**config.mk**
```make
export PLATFORM = ihp-sg13g2
export DESIGN_NAME = calculator_top
export DESIGN_NICKNAME = d
export VERILOG_FILES = /design/src/rtl/calculator_top.sv
export SDC_FILE = /design/constraint.sdc
export NUM_CORES = 1
export LEC_CHECK = 0
export ABC_CLOCK_PERIOD_IN_PS = 2410
export BUFFER_PORTS_ARGS = -buffer_cell sg13g2_buf_2
export CAP_MARGIN = 25
export CORE_MARGIN = 17
export CORE_UTILIZATION = 45
export CTS_CLUSTER_DIAMETER = 60
export CTS_CLUSTER_SIZE = 6
export DETAILED_ROUTE_END_ITERATION = 8
export GPL_TIMING_DRIVEN = 0
export SLEW_MARGIN = 40
export SYNTH_ARGS = -nofsm -noshare
export SYNTH_HDL_FRONTEND = slang
export SYNTH_SLANG_ARGS = --single-unit
```
**constraint.sdc**
```tcl
create_clock -name clk -period 2.41 [get_ports clk]
set_input_delay 0.3615 -clock clk [delete_from_list [all_inputs] [get_ports clk]]
set_output_delay 0.3615 -clock clk [all_outputs]
set_load 0.01 [all_outputs]
```
**src/rtl/calculator_top.sv**
```systemverilog
// calculator_top -- 4-bit calculator for a two-switch-bank, four-button,
// 4-digit multiplexed seven-segment board.
//
// Ports:
//   clk             system clock
//   rst             synchronous active-high reset
//   a, b [3:0]      unsigned operands from the switch banks
//   enter           raw button: compute and show the result
//   back            raw button: return to operation select
//   up, down        raw buttons: next / previous operation
//   an  [3:0]       digit anodes, active-low, an[0] = rightmost digit
//   seg [7:0]       segments, active-low, seg[0]=a .. seg[6]=g, seg[7]=dp (off)
//
// Parameters:
//   DEBOUNCE_CYCLES consecutive disagreeing cycles before a button level is accepted
//   REFRESH_CYCLES  cycles each digit stays lit before the scan advances
module calculator_top #(
  parameter int DEBOUNCE_CYCLES = 50000,
  parameter int REFRESH_CYCLES  = 4096
) (
  input  logic       clk,
  input  logic       rst,
  input  logic [3:0] a,
  input  logic [3:0] b,
  input  logic       enter,
  input  logic       back,
  input  logic       up,
  input  logic       down,
  output logic [3:0] an,
  output logic [7:0] seg
);

  localparam int DW = (DEBOUNCE_CYCLES > 1) ? $clog2(DEBOUNCE_CYCLES) : 1;
  localparam int RW = (REFRESH_CYCLES > 1) ? $clog2(REFRESH_CYCLES) : 1;
  localparam logic [DW-1:0] DB_LAST = DW'(DEBOUNCE_CYCLES - 1);
  localparam logic [RW-1:0] RF_LAST = RW'(REFRESH_CYCLES - 1);

  localparam logic [6:0] G_BLANK = 7'h7F;
  localparam logic [6:0] G_DASH  = 7'h3F;
  localparam logic [6:0] G_E     = 7'h06;
  localparam logic [6:0] G_R     = 7'h2F;

  typedef enum logic {SELECT, RESULT} state_t;

  // Active-low g..a glyphs; b, c, d are the lowercase forms.
  function automatic logic [6:0] hex7(input logic [3:0] v);
    case (v)
      4'h0: hex7 = 7'h40;
      4'h1: hex7 = 7'h79;
      4'h2: hex7 = 7'h24;
      4'h3: hex7 = 7'h30;
      4'h4: hex7 = 7'h19;
      4'h5: hex7 = 7'h12;
      4'h6: hex7 = 7'h02;
      4'h7: hex7 = 7'h78;
      4'h8: hex7 = 7'h00;
      4'h9: hex7 = 7'h10;
      4'hA: hex7 = 7'h08;
      4'hB: hex7 = 7'h03;
      4'hC: hex7 = 7'h27;
      4'hD: hex7 = 7'h21;
      4'hE: hex7 = 7'h06;
      default: hex7 = 7'h0E;
    endcase
  endfunction

  function automatic logic [7:0] abs_diff(input logic signed [4:0] d);
    logic signed [4:0] m;
    m = (d < 0) ? -d : d;
    return {3'b000, m};
  endfunction

  // ---- stage p0: button debounce and edge detect ----
  // Bit order: 0 up, 1 down, 2 enter, 3 back.
  logic [3:0]    raw_p0;
  logic [3:0]    level_p0;
  logic [3:0]    armed_p0;
  logic [3:0]    pulse_p0;
  logic [DW-1:0] db_cnt_p0 [4];

  assign raw_p0 = {back, enter, down, up};

  // armed is cleared by reset and only set once the button is seen released,
  // so a button held through reset cannot fire until pressed again.
  always_ff @(posedge clk) begin
    if (rst) begin
      level_p0 <= '0;
      armed_p0 <= '0;
      pulse_p0 <= '0;
      for (int i = 0; i < 4; i++) db_cnt_p0[i] <= '0;
    end else begin
      for (int i = 0; i < 4; i++) begin
        pulse_p0[i] <= 1'b0;
        if (raw_p0[i] != level_p0[i]) begin
          if (db_cnt_p0[i] == DB_LAST) begin
            level_p0[i]  <= raw_p0[i];
            db_cnt_p0[i] <= '0;
            pulse_p0[i]  <= raw_p0[i] & armed_p0[i];
          end else begin
            db_cnt_p0[i] <= db_cnt_p0[i] + 1'b1;
          end
        end else begin
          db_cnt_p0[i] <= '0;
          if (!level_p0[i]) armed_p0[i] <= 1'b1;
        end
      end
    end
  end

  // Priority back > enter > up > down; losers in the same cycle are dropped.
  logic back_p1, enter_p1, up_p1, down_p1;
  assign back_p1  = pulse_p0[3];
  assign enter_p1 = pulse_p0[2] & ~pulse_p0[3];
  assign up_p1    = pulse_p0[0] & ~(|pulse_p0[3:2]);
  assign down_p1  = pulse_p0[1] & ~(|pulse_p0[3:2]) & ~pulse_p0[0];

  // ---- stage p1: ALU, control FSM and result register ----
  state_t      state_q, state_d;
  logic [2:0]  op_q, op_d;
  logic        load_p1;
  logic [7:0]  alu_p1;
  logic        alu_neg_p1, alu_err_p1;
  logic signed [4:0] diff_p1;
  logic [7:0]  result_p2;
  logic        neg_p2, err_p2;

  assign diff_p1 = $signed({1'b0, a}) - $signed({1'b0, b});

  always_comb begin
    alu_p1     = '0;
    alu_neg_p1 = 1'b0;
    alu_err_p1 = 1'b0;
    case (op_q)
      3'd0: alu_p1 = {4'b0, a} + {4'b0, b};
      3'd1: begin
        alu_p1     = abs_diff(diff_p1);
        alu_neg_p1 = diff_p1 < 0;
      end
      3'd2: alu_p1 = {4'b0, a} * {4'b0, b};
      3'd3: if (b == 4'd0) alu_err_p1 = 1'b1; else alu_p1 = {4'b0, a / b};
      3'd4: if (b == 4'd0) alu_err_p1 = 1'b1; else alu_p1 = {4'b0, a % b};
      3'd5: alu_p1 = {4'b0, a & b};
      3'd6: alu_p1 = {4'b0, a | b};
      default: alu_p1 = {4'b0, a ^ b};
    endcase
  end

  always_comb begin
    state_d = state_q;
    op_d    = op_q;
    load_p1 = 1'b0;
    case (state_q)
      SELECT: begin
        if (enter_p1) begin
          load_p1 = 1'b1;
          state_d = RESULT;
        end else if (up_p1) begin
          op_d = op_q + 3'd1;
        end else if (down_p1) begin
          op_d = op_q - 3'd1;
        end
      end
      default: begin
        if (back_p1) state_d = SELECT;
      end
    endcase
  end

  always_ff @(posedge clk) begin
    if (rst) begin
      state_q   <= SELECT;
      op_q      <= '0;
      result_p2 <= '0;
      neg_p2    <= 1'b0;
      err_p2    <= 1'b0;
    end else begin
      state_q <= state_d;
      op_q    <= op_d;
      if (load_p1) begin
        result_p2 <= alu_p1;
        neg_p2    <= alu_neg_p1;
        err_p2    <= alu_err_p1;
      end
    end
  end

  // ---- stage p2: digit scan and segment drive ----
  logic [RW-1:0] rf_cnt_p2;
  logic [1:0]    digit_p2;
  logic          scan_on_p2;
  logic [6:0]    glyph_p2 [4];

  // scan_on keeps all anodes dark until the first clock edge out of reset.
  always_ff @(posedge clk) begin
    if (rst) begin
      rf_cnt_p2  <= '0;
      digit_p2   <= '0;
      scan_on_p2 <= 1'b0;
    end else begin
      scan_on_p2 <= 1'b1;
      if (rf_cnt_p2 == RF_LAST) begin
        rf_cnt_p2 <= '0;
        digit_p2  <= digit_p2 + 2'd1;
      end else begin
        rf_cnt_p2 <= rf_cnt_p2 + 1'b1;
      end
    end
  end

  always_comb begin
    for (int i = 0; i < 4; i++) glyph_p2[i] = G_BLANK;
    if (state_q == SELECT) begin
      glyph_p2[3] = hex7(a);
      glyph_p2[2] = hex7(b);
      glyph_p2[0] = hex7({1'b0, op_q});
    end else if (err_p2) begin
      glyph_p2[2] = G_E;
      glyph_p2[1] = G_R;
      glyph_p2[0] = G_R;
    end else begin
      glyph_p2[3] = neg_p2 ? G_DASH : G_BLANK;
      glyph_p2[2] = hex7({1'b0, op_q});
      glyph_p2[1] = hex7(result_p2[7:4]);
      glyph_p2[0] = hex7(result_p2[3:0]);
    end
  end

  assign an  = scan_on_p2 ? ~(4'b0001 << digit_p2) : 4'hF;
  assign seg = scan_on_p2 ? {1'b1, glyph_p2[digit_p2]} : 8'hFF;

endmodule

```
; Yosys cells after proc, flatten, opt, wreduce, memory -nomap -nowiden
; Memory sizes are Yosys's and may differ from the RTL's. A register that Yosys moved wholly into a read port is not among the register bits.
; Index checks and enable logic that the tools add are counted.
[word_totals]
ff_bits = 41
ram_bits = 64
romBits = 560
in_bits = 14
out_inout_bits = 12
elab_cells = 211
memories = 7
[mem_list]
columns = memory, depth, word_bits, read_ports, rd_ports_with_merged_regs, wr, line_no
row1 = (name not given), 16, 7, 1, 0, 0, 47  ; case (v)
row2 = (name not given), 16, 7, 1, 0, 0, 47
row3 = (name not given), 16, 7, 1, 1, 0, 47
row4 = (name not given), 16, 7, 1, 1, 0, 47
row5 = db_cnt_p0, 4, 16, 4, 0, 4, 79  ; logic [DW-1:0] db_cnt_p0 [4];
row6 = (name not given), 8, 7, 1, 1, 0, 47
row7 = +1 memories, -, -, -, -, -, -
[classes]
add_sub_neg = 11
multipliers = 1
div = 2
magnitude_cmp = 2
eq_ne = 15
shifts = 1
muxes = 91
n_bitwise = 42
n_reduce_logical = 19
[op_table]
columns = cell, n
row1 = $mux 16, 12
row2 = $add 16x1->16 const B, 4
row3 = $eq 16x16->1 const B, 4
row4 = $pmux 8 s7, 1
row5 = $mux 1, 54
row6 = $mux 7, 7
row7 = $mux 4, 7
row8 = $mux 21, 1
row9 = $mux 3, 6
row10 = $not 1->1, 17
row11 = $reduce_and 2->1, 8
row12 = $bmux 7 s2, 1
row13 = $mux 14, 1
row14 = $add 12x1->12 const B, 1
row15 = $eq 12x12->1 const B, 1
row16 = $or 1x1->1, 12
row17 = $reduce_or 3->1, 4
row18 = $eq 3x3->1 const B, 3
row19 = $and 1x1->1, 8
row20 = $mul 4x4->8, 1
row21 = $eq 3x2->1 const B, 2
row22 = $reduce_or 2->1, 3
row23 = $add 4x4->5, 1
row24 = $lt 5x1->1 const B, 1
row25 = 21 further kinds, 24

; Depth between registers and ports, before layout
; Gate-level depths: netlist of the first run.
; An unclocked memory read counts as a cell.
[depth]
depth_word = 9
mapped_depth = 16
mapped_depth_nobuf = 11

; Worst setup path before layout of the first run
; No wires, ideal clock.
[synth_timing]
path_kind = in2reg
start = input b[3]
end = register (tool-made name)
setup_ps = 123
t_arrival_ps = 1987
slack_ps = 301
path_stages = 15
path_cell_list = buf_16 -> nor2_2 -> buf_8 -> a221oi_1 -> or3_1 -> buf_4 -> nand3b_1 -> buf_2 -> nand4_1 -> a221oi_1 -> a221oi_1 -> o21ai_1 -> buf_8 -> nor2_1 -> mux4_1
[synth_lines]
columns = item, line_no
row1 = start: declaration, 24  ; input logic [3:0] b,

; Worst setup path after layout of the first run
[layout_timing]
start = input a[0]
end = output seg[3]
[layout_between]
elab_chain_len = 6
[layout_lines]
columns = item, line_no
row1 = start: declaration, 23  ; input logic [3:0] a,
row2 = $mem_v2 16x7, -
row3 = $mux 14, 212  ; if (state_q == SELECT) begin
row4 = $bmux 7 s2, 229  ; assign seg = scan_on_p2 ? {1'b1, glyph_p2[digit_p2]} : 8'hFF;
row5 = $mux 7 (not written as such) (2 in a row), 229
row6 = $mux 7, 229
row7 = end: declaration, 30  ; output logic [7:0] seg
; No other way between the ends. The select of a mux whose other input is x is not followed.

==> metrics, run 1 <==
outcome finished with violations; failing checks fanout limit; vias per inst 5.86; Syn Area/Cell 14.2 sq um; 1st-pass router iterations 4; synth warn 1; root buffer cell buf_8; CTS tree built; Nets 1,356; pwr dens 322 nW/um^2; Cells after DPL approximately 1,300; worst skew pair latency 0.37 ns; area grow syn2layout 20.9%; Core Util, Final 55.3%; Clock Tree Buf Depth 3; HPWL after DPL roughly 23,000 um; Synth top area share around two fifths; Die ar. ~48,000 sq um; Hold Slack 0.184 ns; fin area 18,500 sq um; pin slew with the least headroom to its limit 0.426 ns; Non-Filler Instances 1,342; Die Width around 220 um; Worst Path Arrival 1.95 ns; Synth area leaders dfrbpq_1 (40%), nor2_1 (7.8%), xnor2_1 (5.5%); GP Congestion 0.454; Worst Skew between 0.015 and 0.02 ns; Slew headroom between 80 and 90%; placed inst area 16,800 sq um; CP max stage cell buf_1; Leakage 1020 nW; VDD IR max 0.00447 V; number of setup violations in the final report 0; clock sink count 126; tap cells 0; RSZ-0062 raised after global routing yes; area of the mapped netlist 15,300 sq um; f_max 433 MHz; Final Cycle Share 95.9%; Max H-tree Level 5; Vias 7,860; worst-path fanout max 8; total global-route track usage under 10%; flops & latches, synth between 100 and 150; fillcell total 1,909; CP cell instances buf_4 > buf_1 > buf_1 > buf_2 > buf_1 > buf_2 > nand2_1 > o21ai_1 > nand2_1 > o21ai_1 > a21oi_1 > nor2_1 > o21ai_1 > buf_2; Diodes inserted 0; Cells after Synth ~1,100; port buffer count 17; crit-path leading delay family buffers and inverters; # IOs 26; final hold vios 0; global-route wire length before repair 47,500 um; DRC Markers 0; initial antenna violation count 0; largest net degree at the start of global routing 17; Tmin final 2.31 ns; post-synth cell types 38; starting density of the core 45.8%; Crit Path Class in2out; Iter 0 DRT Violations 445; Post-Route WL 29,700 um; startpoint types primary input; core area 33,400 sq um; slowest stage delay, CP 0.16 ns; number of buffers created by CTS 49; final slew viol count 0; post-synthesis sequential area ratio 40.4%; share of layout cells above drive strength 1 under 10%; post-synth top area cell dfrbpq_1; wire per inst 22.1 um; Buffers & Inverters on Critical Path 7; Worst Hold Class in2reg; max-fanout violation count 1; CP required between 2 and 2.5 ns; Rows 48; CTS clk-pin slew, worst paths about 0.020 ns; Antenna Nets Post-Route 0; Critical Path End Type primary output; global route total overflow 0; vias in the first global route 7,670; top_reg_cell synth dfrbpq_1; Max-Cap Viols 0; Die Y around 220 um
## tightest hold or removal path: cells and delay by family
| family | cells | cell delay [ns] |
|---|---|---|
| buffers and inverters | 1 | 0.07 |
| and+or+nand+nor | 2 | 0.07 |
## layout by cell type, fill, tap and decap left out, types with 8 or more instances in the layout
master and n:
nor2_1 165, tiehi 127, dfrbpq_1 126, nand2_1 111, buf_1 107, o21ai_1 77, a21oi_1 64, xnor2_1 58
nand3_1 53, buf_2 47, xor2_1 44, inv_1 43, buf_8 39, nand2b_1 30, nor3_1 25, and2_1 23
nand4_1 22, nor2b_1 20, a21o_1 19, a221oi_1 18, buf_16 17, or2_1 15, a22oi_1 15, nor4_1 14
and3_1 13, mux2_1 10, nand3b_1 10, buf_4 8
## final timing paths
kind               startpoint     endpoint  slack (ns)  depth (start not counted)
setup / recovery         a[0]       seg[3]         0.1                         14
hold / removal          enter  pulse_p0[2]        0.18                          3
setup reg to reg      op_q[1]     register        0.25                         13
hold reg to reg   pulse_p0[3]      state_q        0.27                          1
## metal layers
metal / vias up / global-route usage, % / wire (um)
Metal1: 4115 / - / -
Metal2: 3425 / 21.8 / 15300
Metal3: 320 / 12.3 / 12000
Metal4: 0 / 0.664 / 2350
Metal5: - / 0 / 0
## timing repair
| action | 4_1_cts | 5_1_grt |
|---|---|---|
| setup buffers | 4 | 12 |
| gates resized for setup | 6 | 20 |
| gates cloned | 0 | 0 |
| pin swaps | 1 | 6 |
| endpoints found under the setup margin | 9 | 18 |
| hold buffers | 0 | 0 |
## synth_stat cells (all sizes together), types with 13 or more instances
library cell,instances
nand2,114
nand4,22
dfrbpq,126
a221oi,18
nor4,16
and3,13
nor2,167
or2,15
and2,23
nand2b,33
o21ai,77
a21o,19
nor2b,22
a21oi,65
a22oi,15
nand3,53
nor3,25
inv,43
buf,78
xnor2,58
xor2,44
## final cells by class
| type | instances | area, sq um | area share (%) |
|---|---|---|---|
| Multi-Input combinational cell | 826 | 8100 | 43.9 |
| Sequential cell | 126 | 6170 | 33.4 |
| Clock buffer | 49 | 1500 | 8.15 |
| Tie cell | 127 | 922 | 4.99 |
| Buffer | 78 | 766 | 4.15 |
| Timing Repair Buffer | 91 | 740 | 4.01 |
| Inverter | 43 | 238 | 1.29 |
| Clock inverter | 2 | 10.9 | 0.0590 |
## where the power goes
part	internal, mW	switching (mW)
sequential	2.84	0.00684
combinational	0.135	0.230
clock	1.97	0.765
total	4.94	1.00
## stage by stage
step           worst slack (ns)  setup TNS, ns  total power, mW
5_1_grt                 -0.0312        -0.0312             6.13
6_report                 0.0988              0             5.95
2_1_floorplan             0.301              0             3.12
4_1_cts                  0.0250              0             5.97
3_5_place_dp             -0.554          -5.37             3.22
3_3_place_gp             -0.104         -0.454             3.20
## kinds of logic (layout without fill, tap and decap cells)
group | count (synthesis) | after routing | share of synthesized area [%]
other cells | 1 | 127 | 0.0476
simple gates | 519 | 519 | 29.0
mux | 11 | 11 | 1.44
buf+inv | 121 | 263 | 6.55
flops | 126 | 126 | 40.4
compound gates | 194 | 194 | 12.8
xor+xnor | 102 | 102 | 9.70
No activity file was read; power rests on OpenSTA's default activity.
==> inputs of run 2 (changes only) <==
--- a/config.mk
+++ b/config.mk
@@ -8,7 +8,6 @@
 export ABC_CLOCK_PERIOD_IN_PS = 2410
 export BUFFER_PORTS_ARGS = -buffer_cell sg13g2_buf_2
 export CAP_MARGIN = 25
-export CORE_MARGIN = 17
 export CORE_UTILIZATION = 45
 export CTS_CLUSTER_DIAMETER = 60
 export CTS_CLUSTER_SIZE = 6
==> run 2 against run 1 <==
The flow still finishes with violations (fanout limit). Hold slack got worse by 0.013 ns. Sequential cell count unchanged. Cell count decreased by 0.60%. Total power about the same. Sequential share of layout area increased by 0.092 points. Worst setup slack got worse by 0.014 ns. Via count decreased by 0.32%. Clock-buffer cell count unchanged. Fmax decreased by 0.58%. Critical path depth increased by 1. Largest cell class unchanged.
==> metrics, run 2 (synthesis results as in run 1) <==
outcome finished with violations; failing checks fanout limit; worst reg-to-reg path cell count 15; Max-Cap Viols 0; tap cells 0; worst-path fanout max 8; Die Width 219 um; most common cell after layout, fill and taps aside nor2_1; final hold vios 0; share of layout cells above drive strength 1 9.67%; GP Congestion 0.474; max-fanout violation count 1; wire per inst roughly 22 um; root buffer cell buf_8; pin slew with the least headroom to its limit 0.303 ns; Iter 0 DRT Violations 506; HPWL after DPL approximately 23,000 um; Clock Tree Buf Depth 3; clock sink count 126; Rows 48; 1st-pass router iterations 5; Reg2Reg Setup Slack approximately 0.21 ns; CTS clk-pin slew, worst paths 0.02 ns; Worst Setup SP b[3]; port buffer count 17; final slew viol count 0; Worst Skew 0.00665 ns; DRC Markers 0; RSZ-0062 raised after global routing no; Worst R2R Start state_q; CTS tree built; Tmin final 2.32 ns; Leakage 1020 nW; dpl ws -0.537 ns; Worst Path Arrival 1.96 ns; Hold Slack 0.171 ns; Max H-tree Level 5; starting density of the core a little under half; global-route wire length before repair 47,900 um; area grow syn2layout 20.6%; Critical Path End seg[1]; startpoint types primary input; Metal3 Wirelength 12,100 um; Antenna Nets Post-Route 0; pwr dens 323 nW/um^2; commonest non-fill, non-tap cells in the layout nor2_1 (164), tiehi (127), dfrbpq_1 (126); Critical Path End Type primary output; largest net degree at the start of global routing 17; total global-route track usage 8.51%; vias per inst 5.87; Slew headroom 87.9%; global route total overflow 0; Final Cycle Share a little over nine tenths; f_max 430 MHz; VDD IR max 0.0115 V; initial antenna violation count 0; core area 33,400 sq um; Post-Route WL between 20,000 and 30,000 um; Die ar. 48,000 sq um; number of buffers created by CTS 49; vias in the first global route 7,692; Nets 1,348; min-delay src enter; DR WL Metal4 2120 um; # IOs 26; Crit Path Class in2out; CP required 2.05 ns; Vias about 7,800; final worst slack approximately 0.085 ns; Die Y roughly 220 um; WL Metal2 15,700 um; Worst Hold Class in2reg; number of setup violations in the final report 0; Diodes inserted 0; worst skew pair latency roughly 0.37 ns
run 2: per-layer routing:
metal | vias up | share of wire (%) | global-route usage, %
Metal5 | - | 0.11 | 0
Metal4 | 4 | 7.1 | 0.549
Metal3 | 321 | 40 | 12.4
Metal2 | 3411 | 52 | 22.3
Metal1 | 4099 | - | -
run 2: cell type report:
cell class	instances	area (sq um)
fillers	1915	15000
multi-input cells	826	8110
flip-flops and latches	126	6170
clock buffers	49	1500
tie cells	127	922
plain buffers	78	767
repair buffers	83	677
inverters	43	238
clock inverters	2	10.9
run 2: how the worst min path moves through the flow:
stage / endpoint / slack, ns / cells after the start
final: pulse_p0[2] / 0.17 / 3
after global routing: pulse_p0[2] / 0.15 / 3
after CTS: pulse_p0[2] / 0.16 / 3
after detailed placement: state_q / 0.26 / 1
after global placement: state_q / 0.26 / 1
after floorplan: state_q / 0.25 / 1
run 2: report_power, final:
part,switching [mW],internal [mW]
Sequential,0.00660,2.84
Combinational,0.228,0.134
Clock,0.769,1.97
Total,1.00,4.94
run 2: what timing repair did:
| action | in CTS | in global routing |
|---|---|---|
| hold buffers | 0 | 0 |
| setup endpoints to repair | 12 | 19 |
| pin swaps | 1 | 6 |
| gates resized for setup | 8 | 21 |
| setup buffers | 3 | 6 |
run 2: stage by stage:
stage	TNS [ns]	utilization, %	total power, mW	instance area (sq um)	instances
6_report	0	55.2	5.95	18400	1334
3_3_place_gp	-0.406	49.0	3.20	16300	1217
4_1_cts	0	54.9	5.97	18300	1329
3_5_place_dp	-5.29	50.2	3.22	16800	1275
2_1_floorplan	0	-	3.12	16200	1200
5_1_grt	0	55.2	6.13	18400	1334
run 2: worst max-delay path, stage by stage:
cell	delay (ns)
buf_16	0.06
buf_4	0.09
buf_2	0.10
buf_2	0.12
buf_1	0.11
buf_2	0.14
buf_2	0.12
buf_2	0.12
nor2_1	0.10
o21ai_1	0.08
o21ai_1	0.06
a21o_1	0.13
and4_1	0.16
o21ai_1	0.10
buf_2	0.12
==> inputs of run 3 (changes only) <==
--- a/config.mk
+++ b/config.mk
@@ -8,7 +8,7 @@
 export ABC_CLOCK_PERIOD_IN_PS = 2410
 export BUFFER_PORTS_ARGS = -buffer_cell sg13g2_buf_2
 export CAP_MARGIN = 25
-export CORE_UTILIZATION = 45
+export CORE_UTILIZATION = 30
 export CTS_CLUSTER_DIAMETER = 60
 export CTS_CLUSTER_SIZE = 6
 export DETAILED_ROUTE_END_ITERATION = 8
==> run 3 against run 2 <==
The flow still finishes with violations (fanout limit). Critical path type unchanged. Register-to-register slack is essentially flat. Core utilization is 19 points lower. Largest power group unchanged. Die area grew 41%. Sequential cell count stayed put. Global-route usage decreased by 2.8 points. Via count grew 0.64%. Clock power hardly changed. Combinational power hardly changed. First-iteration DRC count down 8.9%. Non-clock buffer count down 3. Total power down 0.12%.
==> metrics, run 3 (synthesis results as in run 1) <==
worst-path fanout max 8; tap cells 0; Hold Crit Depth 3; 1st-pass router iterations 5; Max-Cap Viols 0; number of buffers created by CTS 49; pin slew with the least headroom to its limit 0.393 ns; Worst Setup SP b[3]; outcome finished with violations; Diodes inserted 0; Crit Path Class in2out; slowest stage delay, CP roughly 0.16 ns; count of hold-fix buffers inserted at cts 0; GP Congestion 0.489; placed inst area between 15,000 and 20,000 sq um; Worst Hold Class in2reg; CP required 2.05 ns; WL Metal2 15,400 um; CTS tree built; startpoint types primary input; port buffer count 17; worst skew pair latency between 0.3 and 0.4 ns; starting density of the core approximately 30%; number of setup violations in the final report 0; Final Cycle Share 96.5%; CTS clk-pin slew, worst paths 0.02 ns; Iter 0 DRT Violations 461; global-route wire length before repair 47,300 um; # IOs 26; core area about 50,000 sq um; share of layout cells above drive strength 1 9.69%; largest net degree at the start of global routing 17; most common cell after layout, fill and taps aside nor2_1; Clock Tree Buf Depth 3; final slew viol count 0; Worst R2R Start state_q; CP cell instances buf_16 > buf_2 > buf_2 > buf_4 > buf_2 > buf_4 > buf_2 > buf_2 > nor2_1 > o21ai_1 > o21ai_1 > a21o_1 > and4_1 > o21ai_1 > buf_2; DRC Markers 0; Leakage 2080 nW; failing checks fanout limit; Metal3 Wirelength 12,800 um; Non-Filler Instances 1,331; f_max 430 MHz; Core Util, Final 36.6%; Rows between 50 and 60; Critical Path End seg[1]; Die ar. 67,900 sq um; Cells after DPL 1,275; Post-Route WL ~30,000 um; fin area about 18,000 sq um; Multi-input gate area 8100 sq um; VDD IR max 0.0186 V; Max H-tree Level 5; Tmin final 2.33 ns; initial antenna violation count 0; Vias around 7,900; Worst Skew 0.0134 ns; storage element area 6170 sq um; commonest non-fill, non-tap cells in the layout nor2_1 (164), tiehi (127), dfrbpq_1 (126); Die Y around 260 um; wire per inst between 20 and 25 um; max-fanout violation count 1; area grow syn2layout 20.5%; clock sink count 126; DR WL Metal4 1500 um; total global-route track usage 5.75%; worst reg-to-reg path cell count 15; root buffer cell buf_8; Worst Path Arrival 1.96 ns; Antenna Nets Post-Route 0; CP max stage cell and4_1; fillcell total 3,229; Critical Path End Type primary output; pwr dens 323 nW/um^2; Slew headroom 84.3%; CP most frequent cell buf_2; Reg2Reg Setup Slack 0.22 ns; HPWL after DPL 23,200 um; global route total overflow 0; vias per inst 5.92; Nets about 1,300; vias in the first global route between 7,000 and 8,000; final hold vios 0; Die Width 261 um
==> run 3: cell count changes in the layout (fill, tap and decap cells not counted) <==
cell | previous run | this run
buf_2 | 49 | 48
buf_4 | 7 | 10
buf_1 | 98 | 93
nand2b_1 | 30 | 31
nor2b_2 | 2 | 1
nor2b_1 | 20 | 21
nand2b_2 | 3 | 2
==> run 3: power by group <==
part | total (mW) | switching (mW) | internal (mW)
Clock | 2.73 | 0.759 | 1.97
Sequential | 2.85 | 0.00678 | 2.84
Combinational | 0.364 | 0.230 | 0.134
Total | 5.94 | 0.995 | 4.94
==> run 3: worst min path at each step <==
stage           startpoint     endpoint  slack, ns
3_3_place_gp   pulse_p0[3]      state_q       0.25
2_1_floorplan  pulse_p0[3]      state_q       0.25
3_5_place_dp   pulse_p0[3]      state_q       0.26
4_1_cts              enter  pulse_p0[2]       0.18
5_1_grt              enter  armed_p0[2]       0.20
6_report             enter  pulse_p0[2]       0.19
==> run 3: repair_timing <==
action                     in CTS  in global routing
pin swaps                       1                  6
gates resized for setup         7                 21
setup buffers                   3                  2
setup endpoints to repair      11                 20
==> run 3: final cells by class <==
cell class | count | area share [%]
multi-input cells | 826 | 44.1
flip-flops and latches | 126 | 33.6
clock buffers | 49 | 8.18
tie cells | 127 | 5.01
plain buffers | 78 | 4.17
repair buffers | 80 | 3.67
inverters | 43 | 1.29
clock inverters | 2 | 0.0592
==> run 3: critical path: cells and delay by family <==
kind	cells	cell delay, ns
AND/OR/NAND/NOR	2	0.26
buffers and inverters	9	0.93
AO/OA/AOI/OAI	4	0.41
==> run 3: stage by stage <==
step            TNS [ns]  hold slack, ns  setup slack (ns)  total power [mW]
3_5_place_dp       -5.95           0.262            -0.557              3.22
5_1_grt        -0.000310           0.199         -0.000310              6.13
6_report               0           0.193            0.0838              5.94
4_1_cts                0           0.185            0.0263              5.96
3_3_place_gp      -0.877           0.255            -0.168              3.20
2_1_floorplan          0           0.249             0.301              3.12
==> run 3: routing by layer <==
layer	GRT usage, %	vias to the layer above	share of wire, %
Metal4	0.223	0	5.0
Metal2	14.5	3514	52
Metal3	8.91	280	43
Metal5	0	-	0
Metal1	-	4091	-
